**src/rtl/alu_req_scheduler.sv**
```systemverilog
// Round-robin scheduler sharing one combinational ALU between two requesters.
// A single operation is in flight at a time: accept, wait ALU_LAT edges, then hold the tagged result.
module alu_req_scheduler #(
    parameter int NB_DATA = 6,
    parameter int NB_OP   = 6,
    parameter int ALU_LAT = 1
) (
    input  logic               clock,
    input  logic               reset,
    input  logic               i_req0_valid,
    input  logic [NB_DATA-1:0] i_req0_a,
    input  logic [NB_DATA-1:0] i_req0_b,
    input  logic [NB_OP-1:0]   i_req0_op,
    output logic               o_req0_ready,
    input  logic               i_req1_valid,
    input  logic [NB_DATA-1:0] i_req1_a,
    input  logic [NB_DATA-1:0] i_req1_b,
    input  logic [NB_OP-1:0]   i_req1_op,
    output logic               o_req1_ready,
    output logic [NB_DATA-1:0] o_alu_a,
    output logic [NB_DATA-1:0] o_alu_b,
    output logic [NB_OP-1:0]   o_alu_op,
    input  logic [NB_DATA-1:0] i_alu_result,
    output logic               o_rsp_valid,
    output logic               o_rsp_id,
    output logic [NB_DATA-1:0] o_rsp_data,
    input  logic               i_rsp_ready,
    output logic               o_busy
);

    localparam int CNT_W = $clog2(ALU_LAT + 1);

    typedef enum logic [1:0] {
        IDLE = 2'd0,
        WAIT = 2'd1,
        RESP = 2'd2
    } state_t;

    state_t            state_reg;
    state_t            state_next;
    logic              last_grant_reg;
    logic [CNT_W-1:0]  cnt_reg;
    logic              grant0;
    logic              grant1;
    logic              accept;
    logic              cnt_last;

    // On a tie the requester that was not served last wins.
    assign grant0   = i_req0_valid & (~i_req1_valid | last_grant_reg);
    assign grant1   = i_req1_valid & (~i_req0_valid | ~last_grant_reg);
    assign cnt_last = (cnt_reg == CNT_W'(1));

    always_ff @(posedge clock or negedge reset) begin
        if (!reset) begin
            state_reg <= IDLE;
        end else begin
            state_reg <= state_next;
        end
    end

    always_comb begin
        state_next = state_reg;
        case (state_reg)
            IDLE:    if (grant0 | grant1) state_next = WAIT;
            WAIT:    if (cnt_last)        state_next = RESP;
            RESP:    if (i_rsp_ready)     state_next = IDLE;
            default:                      state_next = IDLE;
        endcase
    end

    always_comb begin
        o_req0_ready = 1'b0;
        o_req1_ready = 1'b0;
        o_busy       = 1'b1;
        if (state_reg == IDLE) begin
            o_req0_ready = grant0;
            o_req1_ready = grant1;
            o_busy       = 1'b0;
        end
    end

    assign accept = o_req0_ready | o_req1_ready;

    always_ff @(posedge clock or negedge reset) begin
        if (!reset) begin
            o_alu_a        <= '0;
            o_alu_b        <= '0;
            o_alu_op       <= '0;
            last_grant_reg <= 1'b1;
            o_rsp_id       <= 1'b0;
            cnt_reg        <= '0;
            o_rsp_data     <= '0;
            o_rsp_valid    <= 1'b0;
        end else begin
            if (accept) begin
                o_alu_a        <= grant1 ? i_req1_a  : i_req0_a;
                o_alu_b        <= grant1 ? i_req1_b  : i_req0_b;
                o_alu_op       <= grant1 ? i_req1_op : i_req0_op;
                last_grant_reg <= grant1;
                o_rsp_id       <= grant1;
                cnt_reg        <= CNT_W'(ALU_LAT);
            end
            if (state_reg == WAIT) begin
                if (cnt_last) begin
                    o_rsp_data  <= i_alu_result;
                    o_rsp_valid <= 1'b1;
                end else begin
                    cnt_reg <= cnt_reg - CNT_W'(1);
                end
            end
            if ((state_reg == RESP) && i_rsp_ready) begin
                o_rsp_valid <= 1'b0;
            end
        end
    end

endmodule

```
**config.mk**
```make
export PLATFORM = ihp-sg13g2
export DESIGN_NAME = alu_req_scheduler
export DESIGN_NICKNAME = d
export VERILOG_FILES = /design/src/rtl/alu_req_scheduler.sv
export SDC_FILE = /design/constraint.sdc
export NUM_CORES = 1
export LEC_CHECK = 0
export ABC_AREA = 1
export BUFFER_PORTS_ARGS = -buffer_cell sg13g2_buf_4
export CAP_MARGIN = 20
export CORE_ASPECT_RATIO = 1.5
export CORE_UTILIZATION = 35
export CTS_BUF_LIST = sg13g2_buf_4
export DETAILED_ROUTE_END_ITERATION = 10
export PLACE_DENSITY = 0.65
export SYNTH_ARGS = -nofsm -noshare
export SYNTH_HDL_FRONTEND = slang
export SYNTH_SLANG_ARGS = --single-unit
```
**constraint.sdc**
```tcl
create_clock -name clock -period 0.9 [get_ports clock]
set_input_delay 0.18 -clock clock [delete_from_list [all_inputs] [get_ports clock]]
set_output_delay 0.18 -clock clock [all_outputs]
set_load 0.05 [all_outputs]
```
# --- After elaboration in Yosys (flattened, before gate mapping) ---
# Cells that the tools add are included.
classes:
  add_sub_neg: 1
  n_eq_ne: 5
  mux: 16
  bitwise: 9
  n_reduce_logical: 7
op_table:
  columns: ["operator", "count"]
  rows:
  - ["6-bit 2-to-1 mux", 3]
  - ["1-bit 2-to-1 mux", 9]
  - ["2-bit 2-to-1 mux", 3]
  - ["2-bit inequality test (second input constant)", 3]
  - ["2-bit one-hot mux with 3 select lines", 1]
  - ["1-bit bitwise OR", 4]
  - ["2-bit AND reduction", 2]
  - ["2-bit nonzero test", 2]
  - ["1-bit inverter", 3]
  - ["3-bit AND reduction", 1]
  - ["1-bit AND", 2]
  - ["2-bit by 1-bit == test with 1-bit output (second input constant)", 1]
  - ["2-bit == test (second input constant)", 1]
  - ["2-bit logical NOT", 1]
  - ["1-bit logical AND", 1]
  - ["1-bit subtractor (second input constant)", 1]
totals:
  ff_bits: 30
  inputBits: 47
  wordCells: 47

# --- Depth between registers and ports, before layout ---
# Gate-level depths: netlist of run 1.
depth:
  word_depth: 8
  ltp_mapped: 6
  ltp_nobuf: 5

# --- Worst setup path before layout of run 1 ---
# Ideal clock, no wire load.
synth_timing:
  kind: "flip-flop to flip-flop"
  startpoint: "reg state_reg[1]"
  endpoint: "reg o_rsp_id"
  setup_ps: 144
  arrival_ps: 824
  slack_ps: -68
  stages_incl_launch_ff: 6
  period_less_slack_ps: 968
  path_cell_list: "dfrbpq_1 -> nor2_2 -> o21ai_1 -> buf_2 -> nor2_1 -> a21oi_1"
synth_between:
  elab_chain_len: 3
synth_rtl:
  columns: ["element", "line", "text"]
  rows:
  - ["start: declaration", "39", "state_t state_reg;"]
  - ["start signal: assignment", "57", "state_reg <= state_next;"]
  - ["2-bit logical NOT", "75", "if (state_reg == IDLE) begin"]
  - ["1-bit 2-to-1 mux", "75", null]
  - ["named net o_req0_ready", "14", "output logic o_req0_ready,"]
  - ["1-bit bitwise OR", "82", "assign accept = o_req0_ready | o_req1_ready;"]
  - ["end signal: assignment", "100", "o_rsp_id <= grant1;"]
  - ["end: declaration", "25", "output logic o_rsp_id,"]
# The timed path passes the listed nets, and every way through them passes these cells.
# A chain may end at the register's enable or synchronous reset.

# --- Worst setup path after layout of run 1 ---
layout_timing:
  startpoint: "reg state_reg[1]"
  endpoint: "out o_req1_ready"
layout_between:
  elab_chain_len: 2
layout_rtl:
  columns: ["element", "line", "text"]
  rows:
  - ["2-bit logical NOT", "75", null]
  - ["1-bit 2-to-1 mux", "75", null]
  - ["end: declaration", "19", "output logic o_req1_ready,"]
# Every way passes these cells.

==> metrics list, run 1 <==
* Timing-limited maximum frequency: 963.9 MHz
- The longest clock path from root to sink contains 2 buffers.
- Net switching is 35.17% of the power.
- Maximum Capacitance Violations: 0
* First-pass GRT wire length: 9518 um
* Clock latency reported for the late side of the worst-skew pair: 0.22 ns
- Critical Path Max Stage Delay: between 0.15 and 0.2 ns
* Avg Inst Size Synth: around 17 um^2
- The number of different library cells used by synthesis comes to 17.
* Via count of the first global-routing pass: around 1.5k
- Final cell utilization of the core: 60.43%
- In the synthesized netlist, the number of instances is 156.
- The floorplan step set the die height to ~140 um.
* Number of antenna violations at the first check in global routing: 0
- Number of failing setup endpoints in the final timing report: 22
* Depth of the worst hold-timing path: 2
- Logic depth of the worst register-to-register path: 7
* Leakage power of the design: roughly 220 nW
* Portion of total power attributed to the clock network: 9.6%
- Overflow after GRT: 0
- After synthesis, the cell types taking the most area are dfrbpq_1, nand3_1, nand2_1.
* Sum of buffers and inverters on the critical path: 3
* # fillers: 380
* Power spent charging and discharging nets: ~2.6 mW
- Count of nets after finishing: 317
- In this run, synthesis produced a sequential element count of 30.
* Final hold vios: 0
- Final HPWL from detailed placement: 5049 um
* Cell area after technology mapping: about 0.0026 mm^2
* Final wirelength: 6345 um
- Fin worst setup slack: -0.1374 ns
- DRT antenna net count: 0
- The checks that failed: negative setup slack.
- Maximum level of the CTS H-tree: 3
- At the pin with the least slew margin, the transition time is about 0.15 ns.
* Hold/Removal Path Class: primary input to flop
- The final max-slew violation count was 0.
* Slowest cell on crit path: dfrbpq_2
- Most prevalent standard cell on the critical path: buf_8
- The number of antenna diodes in the final layout is 0.
- Nature of the critical path startpoint: flop
- Combined area of the multi-input logic cells: around 940 um^2
- Data arrives at the worst endpoint at ~0.86 ns.
- Final critical-path share of the clock period: 115.3%
* Top-level port count: 76
* Power Dens Cells: around 1700 mW/mm^2
* Number of well-tap cells placed: 0
- Of all nets on the critical path, the largest fanout is 3.
- Entering global routing, the biggest net connects 9 pins.
* FF+latch area: ~0.0015 mm^2
- In this run the register-to-register setup slack is -0.10 ns.
- For this design, the sink count on the clock tree is 30.
* Most congested layer reported by global routing: Metal2
- Counting every net in the synthesized netlist gives slightly above 200.
* Placed instance count: 249
- The worst path in the final design needs a cycle of just over 1 ns, including I/O delays and setup.
- Number of max-fanout violations in the final report: 0
- Post-Layout Inst Area: between 0.004 and 0.005 mm^2
- For this run, the number of standard cells in the final layout without fillers is 270.
* Category of cells accounting for the largest share of critical-path delay: buffers and inverters
- Die X-Extent: 105.1 um
* DR vias: between 1k and 1.5k
- Wirelength per Cell: 23.50 um
- Clock tree synthesis inserted a total of 9 buffers.
* Weighted congestion reported at the end of routability-driven placement: 0.5442
- Syn-to-layout area delta: 66.27%
* Setup skew after layout: 0.002518 ns
- Synth warnings: 1
- For hold timing, the worst endpoint is state_reg[1].
* Post-CTS clock slew at the launch and capture registers of the worst setup and hold paths: 0.04 ns
* Destination of the worst register-to-register timing path: o_alu_b[0]
- The critical path is of the flop to output pin type.
- After synthesis, flip-flops and latches occupy 56.92% of the total area.
- Starting utilization of the core area: 36.35%
- Result of the run: finished, violations left
* Metal3 GRT Util: a little under a tenth
- Of the total power, combinational logic draws around half.
* Count of buffers from port buffering: 75
* DRC violation total after the first TritonRoute iteration: 78
- Dividing the detail-routed via count by the number of cells gives roughly 5.
- Overall routing resource usage: under 10%
* Core Region: slightly above 0.007 mm^2
* Required time of the critical path: 0.72 ns
* Hold_buf cts: 0
* Share of Yosys cell area claimed by the top area cell type: 56.92%
- Post-Place Cell Area: 0.003776 mm^2
* Maximum ir drop on the vdd rail: 13.17 mV
- The die covers 0.01474 mm^2.
- Worst slew margin relative to its limit: 93.86%
- The startpoint identified for the worst register-to-register timing path is state_reg[1].
- Global routing used 0% of the available Metal4 tracks.
* TritonCTS clock tree: done
- Part of the power in registers: 39.8%
* Metal2 track demand over resource: 16.40%
- Share of final-layout standard cells stronger than drive strength 1: between 40 and 50%
- Number of iterations in the first detailed-routing pass: 4
- The critical path goes through nor2_2 > buf_2 > buf_8 > and2_1 > buf_8.
- The root buffer cell chosen for the clock tree is buf_4.
- The floorplan has 27 rows.
* Setup repair after global routing missed its margin: true
* Endpoint class of the critical path: output pin
- Worst min-delay path startpoint: i_rsp_ready
- Number of remaining DRC errors: 0
- Cell internal power was estimated by the tool at 4.726 mW.
- Area leader, netlist: dfrbpq_1
==> worst max-delay path by stage <==
stage / slack (ns) / startpoint / depth (start not counted) / to
3_5_place_dp: 0.01 / i_req1_valid / 5 / o_alu_b[1]
3_3_place_gp: 0.02 / i_req1_valid / 5 / o_alu_b[1]
4_1_cts: -0.11 / state_reg[1] / 4 / o_req0_ready
2_1_floorplan: 0.004 / state_reg[1] / 4 / o_req1_ready
5_1_grt: -0.19 / state_reg[1] / 5 / o_req1_ready
6_report: -0.14 / state_reg[1] / 5 / o_req1_ready
==> final cells by class <==
type | count | area share [%]
Clock buffer | 9 | 3.043
Clock inverter | 2 | 0.2536
Inverter | 14 | 1.817
Multi-Input combinational cell | 101 | 21.98
Sequential cell | 30 | 34.32
Timing Repair Buffer | 114 | 38.59
==> metrics by stage <==
step	hold slack (ns)	setup slack (ns)	total power [mW]	TNS [ns]
2_1_floorplan	0.2610	0.003544	4.775	0
3_3_place_gp	0.2841	0.02068	5.877	0
3_5_place_dp	0.2828	0.01181	5.888	0
4_1_cts	0.1124	-0.1130	6.713	-0.3183
5_1_grt	0.1003	-0.1945	7.673	-2.740
6_report	0.1236	-0.1374	7.291	-0.9974
==> routing by layer <==
metal / part of all wire [%] / routed length, um
Metal5: 0 / 0
Metal4: 0.19 / 12
Metal3: 41 / 2619
Metal2: 59 / 3712
==> cells by family (layout without fill, tap and decap cells) <==
group | after synthesis | after routing | synth area share [%]
AOI/OAI and AO/OA | 14 | 14 | 5.130
buffers and inverters | 25 | 139 | 8.925
DFF | 30 | 30 | 56.92
and+or+nand+nor | 87 | 87 | 29.02
==> cells in the mapped netlist <==
library cell and instances:
a21oi_2 1, nand2_1 26, buf_8 2, o21ai_1 11, and3_1 1, buf_4 5, nor2_2 1, a21oi_1 2
nor2_1 2, inv_1 14, buf_1 1, and2_1 1, nand3_1 54, buf_2 3, dfrbpq_1 30, nand3b_1 1
nand2_2 1
==> layout by cell type, fill, tap and decap left out, drive strengths merged <==
| cell | count |
|---|---|
| buf | 123 |
| nand3 | 54 |
| dfrbpq | 30 |
| nand2 | 27 |
| inv | 16 |
| o21ai | 11 |
| a21oi | 3 |
| nor2 | 3 |
| and2 | 1 |
| nand3b | 1 |
| and3 | 1 |
==> power groups by stage <==
stage               clock network [mW]  logic (mW)  registers, mW
floorplan                            0        1.05           3.73
global placement                     0        2.98           2.90
detailed placement                   0        2.99           2.90
CTS                              0.716        3.12           2.88
global route                     0.768        3.95           2.95
finish                           0.697        3.69           2.90
==> what timing repair did <==
action / CTS / global route
setup buffers: 4 / 6
pin swaps: 3 / 17
resized for setup: 5 / 40
setup endpoints to repair: 3 / 25
No activity file was read; power rests on OpenSTA's default activity.
==> run 2: changes to the inputs <==
Settings changed: SETUP_SLACK_MARGIN set to 0.4.
==> run 2 against run 1 <==
Against the previous run: the run still ends with negative setup slack unresolved; non-clock buffer count up 20; die area unchanged; critical path depth is the same; clock power increased by 5.5%.
==> metrics list, run 2 (same netlist as run 1, synthesis figures left out) <==
* Number of failing setup endpoints in the final timing report: 16 (-27%)
- The tree is rooted in a buf_4.
* Starting utilization of the core area: 36.35% (unchanged)
- Final critical-path share of the clock period: 115.5% (+0.21 points)
- Final wirelength: 7125 um (+12%)
- The residual DRC count came to 0 (unchanged).
* Weighted congestion reported at the end of routability-driven placement: 0.5608 (+3.1%)
* Endpoint class of the critical path: output pin
* Final HPWL from detailed placement: 5386 um (+6.7%)
- Series of cell instances along the critical path: inv_1 > a21oi_2 > buf_2 > nor2_2 > buf_8
- Final Power: 8.277 mW (+14%)
* Power spent charging and discharging nets: 2.758 mW (+7.6%)
- Worst setup path class: flop to output pin
- Overflow after GRT: 0 (unchanged)
- Most used cells in the layout excluding fill and tap cells: buf_4, nand3_1, buf_8, buf_1, dfrbpq_2
* Clk sink count: 30 (unchanged)
* Critical Path Fanout Max: 4 (+1)
* Worst slew margin relative to its limit: 93.03% (-0.83 points)
- The die width came to 105.1 um (unchanged).
- In this run the critical register-to-register path is captured at o_alu_a[0].
- The vias per cell is 5.017 (-0.69%).
* Via count of the first global-routing pass: 1596 (+7.8%)
- The hold-fix buffer count after cts was 0 (unchanged).
- Portion of total power attributed to combinational logic: 54.1% (+3.5 points)
* Fin worst setup slack: -0.1393 ns (-0.001909 ns)
* Nature of the critical path startpoint: flop
* Required time of the critical path: 0.72 ns (about the same)
* Overall die height: 140.2 um (unchanged)
* Commonest non-fill, non-tap cell in the layout: buf_4
- The first-pass GRT wire length was 10850 um (+14%).
* Number of iterations in the first detailed-routing pass: 4 (unchanged)
* Part of the power in registers: 37.0% (-2.8 points)
* Slowest cell on crit path: dfrbpq_2
- The startpoint identified for the worst register-to-register timing path is state_reg[1].
- The flow ran to the end, but the final reports show violations.
- The cell count of the worst reg-to-reg path came to 9 (+2).
* Sum of buffers and inverters on the critical path: 3 (unchanged)
- The count of max-cap constraint violations was 0 (unchanged).
- The critical path depth in cells came to 5 (unchanged).
- Post-CTS clock slew at the launch and capture registers of the worst setup and hold paths: 0.04 ns (about the same)
- The number of clock buffers inserted by TritonCTS is 9 (unchanged).
* Clock latency reported for the late side of the worst-skew pair: 0.23 ns (about the same)
- Maximum level of the CTS H-tree: 3 (unchanged)
- Launching element of the worst setup path: last_grant_reg
* DRC violation total after the first TritonRoute iteration: 80 (+2.6%)
- TritonCTS built the clock tree.
- Measured slew at the worst slew-check pin: 0.1748 ns (+0.02089 ns)
* Category of cells accounting for the largest share of critical-path delay: buffers and inverters
- The internal cell power is 5.519 mW (+17%).
* Buffers from clock root to sink, at most: 2 (unchanged)
* Number of max-fanout violations in the final report: 0 (unchanged)
- The maximum number of pins on one net before global-route repair was 9 (unchanged).
* Final hold vios: 0 (unchanged)
- The initial antenna violation count was 0 (unchanged).
- Leakage power of the design: 197.4 nW (-8.2%)
* Minimum clock period after layout: 1.039 ns (+0.001909 ns)
* Overall routing resource usage: 7.177% (+1.0 points)
- Timing-limited maximum frequency: 962.2 MHz (-0.18%)
- Failing checks: negative setup slack
- Pre-CTS worst setup slack: 0.02912 ns (+0.01731 ns)
* Net switching share of the total power: 33.32% (-1.8 points)
- Maximum ir drop on the vdd rail: 15.92 mV (+21%)
- The number of diodes is 0 (unchanged).
- Row Count: 27 (unchanged)
- Critical Path Max Stage Delay: 0.20 ns (about the same)
* Overall die area: 0.01474 mm^2 (unchanged)
* Share of final-layout standard cells stronger than drive strength 1: 49.83% (+3.5 points)
- The power density over the cells came to 1746 mW/mm^2 (+2.8%).
- Setup repair after global routing could not meet its margin everywhere.
- Endpoint of the worst setup timing path: o_req0_ready
* DRT antenna net count: 0 (unchanged)
- The final max-slew violation count is 0 (unchanged).
- Setup skew after layout: 0.004090 ns (+0.001572 ns)
- The number of tap cells inserted was 0 (unchanged).
* Syn-to-layout area delta: 83.63%
* # fillers: 364 (-4.2%)
- DR vias: 1480 (+8.5%)
- Hold/Removal Path Class: primary input to flop
- The setup slack of the most critical reg-to-reg path was -0.09 ns (about the same).
- Top-level port count: 76 (unchanged)
- Portion of total power attributed to the clock network: 8.9% (-0.7 points)
- The port buffer count was 75 (unchanged).
- Count of nets after finishing: 337 (+6.3%)
- Core Region: 0.007103 mm^2 (unchanged)
* Data arrival, critical path: 0.86 ns (about the same)
* Wirelength per Cell: 24.15 um (+2.8%)
[run 2: layer usage]
metal   part of all wire, %  up-vias  GRT usage (%)  wire length, um
Metal1                    -      821              -                -
Metal2                   60      641          20.12             4283
Metal3                   39       18          9.802             2756
Metal4                  1.2        0              0               85
Metal5                    0        -              0                0
[run 2: how the worst min path moves through the flow]
stage                                to          start  slack [ns]  cells after the start
final                      state_reg[1]    i_rsp_ready        0.11                      2
after global routing       state_reg[1]    i_rsp_ready        0.10                      2
after CTS                  state_reg[1]    i_rsp_ready        0.11                      2
after floorplan            state_reg[1]    i_rsp_ready        0.26                      1
after detailed placement  o_rsp_data[0]  o_rsp_data[0]        0.28                      2
after global placement    o_rsp_data[1]  o_rsp_data[1]        0.28                      2
[run 2: stage by stage]
step / setup TNS (ns) / utilization, % / instances / hold slack (ns) / cell area, um^2
2_1_floorplan: 0 / - / 156 / 0.2610 / 2669
3_3_place_gp: 0 / 54.30 / 248 / 0.2804 / 3857
3_5_place_dp: 0 / 54.30 / 248 / 0.2836 / 3857
4_1_cts: -0.9385 / 65.11 / 288 / 0.1112 / 4625
5_1_grt: -2.476 / 66.74 / 295 / 0.1040 / 4741
6_report: -0.7499 / 66.74 / 295 / 0.1149 / 4741
[run 2: power by group through the flow]
stage	sequential [mW]	combinational (mW)	clock [mW]
3_3_place_gp	2.91	3.17	0
3_5_place_dp	2.91	3.18	0
4_1_cts	3.06	4.29	0.748
6_report	3.06	4.48	0.735
5_1_grt	3.11	4.75	0.819
2_1_floorplan	3.73	1.26	0
[run 2: final cells by class]
type                       instances  area (um^2)  share of cell area (%)
clock inverter                     7        38.10                  0.8037
clock buffer                       9        130.6                   2.755
inverter                          14        88.91                   1.875
sequential                        30         1520                   32.07
multi-input combinational        101        905.4                   19.10
timing repair buffer             134         2058                   43.40
[run 2: timing repair]
action,in CTS,in global routing
endpoints found under the setup margin,59,59
pin swaps,3,12
setup buffers,24,7
resized for setup,66,13
==> run 3: changes to the inputs <==
Settings changed: CELL_PAD_IN_SITES_DETAIL_PLACEMENT set to 0, CELL_PAD_IN_SITES_GLOBAL_PLACEMENT set to 2, CORE_ASPECT_RATIO 1.5 to not set, CORE_UTILIZATION 35 to 28, CTS_BUF_LIST sg13g2_buf_4 to not set, PLACE_DENSITY 0.65 to 0.82.
==> run 3 against run 2 <==
Against the previous run: the flow still finishes with violations (negative setup slack); non-clock buffer count is 4 lower; clock skew about the same; combinational power barely moved; core utilization decreased by 15 points; sequential share of layout area up 0.39 points; sequential power hardly changed; critical path depth stayed put; worst setup slack better by 0.021 ns; via count down 0.81%; critical endpoint unchanged.
==> metrics list, run 3 (same netlist as run 1, synthesis figures left out) <==
- Result of the run: finished, violations left
* Failing checks: negative setup slack
- The worst setup path is launched from a flop.
- Number of iterations in the first detailed-routing pass: 4 (unchanged)
* Root buffer cell: buf_4
- Terminating pin of the worst hold path: state_reg[1]
- The layer flagged by global routing as most heavily used is Metal2.
- Die X-Extent: 131.0 um (+25%)
* Reg-to-reg critical path startpoint: state_reg[0]
* Overall die height: 131.0 um (-6.5%)
* Minimum clock period after layout: 1.018 ns (-0.02146 ns)
- The overall power after layout came to 8.267 mW (-0.13%).
- The count of endpoints failing hold in the final timing report is 0 (unchanged).
- The maximum number of pins on one net before global-route repair is 9 (unchanged).
- The worst register-to-register path ends at o_alu_op[3].
- The count of clock tree sinks came to 30 (unchanged).
- The number of cell rows came to 25 (-7.4%).
* Fin. max-slew vios: 0 (unchanged)
* Overflow after GRT: 0 (unchanged)
- Leaving out fill and tap cells, the most frequent cells in the layout are buf_4, nand3_1, buf_8, buf_1, dfrbpq_2.
- TritonCTS clock tree: done
- The clock insertion delay at the later pin of the skew report is 0.21 ns (-0.02 ns).
- The worst hold slack was 0.1238 ns (+0.008911 ns).
- The worst relative slew slack is 91.14% (-1.9 points).
* Count of nets after finishing: 333 (-1.2%)
* Number of max-fanout violations in the final report: 0 (unchanged)
- The Metal3 track demand over resource is 8.811% (-0.99 points).
* Worst setup path class: flop to output pin
* Post-Layout Inst Area: 0.004690 mm^2 (-1.1%)
- Number of antenna violations at the first check in global routing: 0 (unchanged)
- Routed Metal3 length: 3042 um (+10%)
* Combined area of the multi-input logic cells: 899.9 um^2 (-0.60%)
* Final wirelength: 7202 um (+1.1%)
- Logic depth of the worst register-to-register path: 7 (-2)
* Number of failing setup endpoints in the final timing report: 21 (+5)
* Top-level port count: 76 (unchanged)
* Setup repair after global routing missed its margin: true
- The clock slew at the register clock pins of the worst setup and hold paths came to 0.04 ns (about the same).
- The number of antenna-violating nets in the routed design is 0 (unchanged).
- The worst setup slack after layout came to -0.1179 ns (+0.02146 ns).
- The post-layout instance count excluding filler cells is 286 (-3.1%).
- Maximum Capacitance Violations: 0 (unchanged)
* DRC violation total after the first TritonRoute iteration: 65 (-19%)
- The overall fraction of global-route tracks in use came to 5.900% (-1.3 points).
- Maximum ir drop on the vdd rail: 23.99 mV (+51%)
- The HPWL after detailed placement came to 5265 um (-2.2%).
* Setup skew after layout: 0.004588 ns (+0.0004987 ns)
* Buffers from clock root to sink, at most: 2 (unchanged)
* Number of antenna diodes: 0 (unchanged)
* Metal2 track demand over resource: 15.71% (-4.4 points)
- The worst slack after detailed placement came to -0.02986 ns (-0.05898 ns).
* Share of final-layout standard cells stronger than drive strength 1: 50.70% (+0.87 points)
* Number of well-tap cells placed: 0 (unchanged)
* Required time of the critical path: 0.72 ns (about the same)
- The residual DRC count is 0 (unchanged).
- The via count of the first global-routing pass is 1606 (+0.63%).
* Endpoint class of the critical path: output pin
* Critical Path Fanout Max: 2 (-2)
* Hold/Removal Path Class: primary input to flop
- The first-pass GRT wire length came to 11030 um (+1.7%).
- The arrival time of the worst setup path was 0.84 ns (-0.02 ns).
- DR WL Metal4: 40 um (-53%)
* Maximum level of the CTS H-tree: 3 (unchanged)
- The pin slew with the least headroom to its limit is 0.2221 ns (+0.04728 ns).
- The static leakage power is 320.5 nW (+62%).
- Metal4 Use GR: 0% (unchanged)
* Syn-to-layout area delta: 81.66%
* Worst min-delay path startpoint: i_rsp_ready
- The port buffer count came to 75 (unchanged).
* Overall die area: 0.01717 mm^2 (+16%)
- The maximum operating frequency came to 982.4 MHz (+2.1%).
* Starting utilization of the core area: 28.60% (-7.7 points)
- The power density over the cells came to 1763 mW/mm^2 (+0.95%).
- The wire length on Metal2 was 4119 um (-3.8%).
* Per-cell via count in the routed design: 5.133 (+2.3%)
- Weighted congestion reported at the end of routability-driven placement: 0.5178 (-7.7%)
- Commonest non-fill, non-tap cell in the layout: buf_4
* Placed instance count: 245 (-1.2%)
- The number of clock buffers inserted by TritonCTS is 9 (unchanged).
- DR vias: 1468 (-0.81%)
- The share of the cycle needed by the critical path after routing came to 113.1% (-2.4 points).
- FF+latch area: 0.001522 mm^2 (+0.12%)
- # fillers: 512 (+41%)
- The detailed-route wire length per cell came to 25.18 um (+4.3%).
- The core outline area was 0.009027 mm^2 (+27%).
- The instance count along the most critical hold path was 2 (unchanged).
- The total placed instance area was 0.003781 mm^2 (-2.0%).
- The setup slack of the most critical reg-to-reg path is -0.04 ns (+0.05 ns).
run 3: worst max path at each step:
stage | from | slack, ns | end | cells past startpoint
final | state_reg[0] | -0.12 | o_req0_ready | 5
after global routing | state_reg[0] | -0.18 | o_req0_ready | 5
after CTS | state_reg[1] | -0.11 | o_req0_ready | 5
after detailed placement | i_req1_valid | -0.03 | o_alu_op[3] | 7
after global placement | i_req1_valid | -0.003 | o_alu_b[3] | 7
after floorplan | state_reg[1] | 0.1 | o_rsp_id | 5
run 3: final cells by class:
type	count	share of cell area, %
clock buffers	9	2.785
clock inverters	2	0.2321
inverters	14	1.934
multi-input cells	101	19.19
flip-flops and latches	30	32.46
repair buffers	130	43.40
run 3: critical path, stage by stage, from the launching register on:
cell and delay, ns:
dfrbpq_2 0.19, nor2_2 0.09, o21ai_1 0.06, buf_2 0.09, nor2_2 0.08, buf_8 0.11
run 3: metrics by stage:
stage	setup TNS (ns)	util, %
3_5_place_dp	-0.08318	41.89
2_1_floorplan	0	-
6_report	-0.6553	51.96
3_3_place_gp	-0.003344	41.89
5_1_grt	-2.320	51.96
4_1_cts	-0.3615	50.39
run 3: repair_timing:
item | CTS | global route
resized for setup | 76 | 11
hold buffers | 0 | 0
setup buffers | 23 | 7
setup endpoints to repair | 59 | 59
pin swaps | 5 | 11
run 3: where the power goes:
group	internal (mW)	switching [mW]
registers	2.77	0.301
clock network	0.371	0.309
logic	2.39	2.12
total	5.54	2.73
run 3: layer usage:
metal,share of wire [%],vias up
Metal2,57,644
Metal1,-,810
Metal5,0,-
Metal3,42,14
Metal4,0.56,0
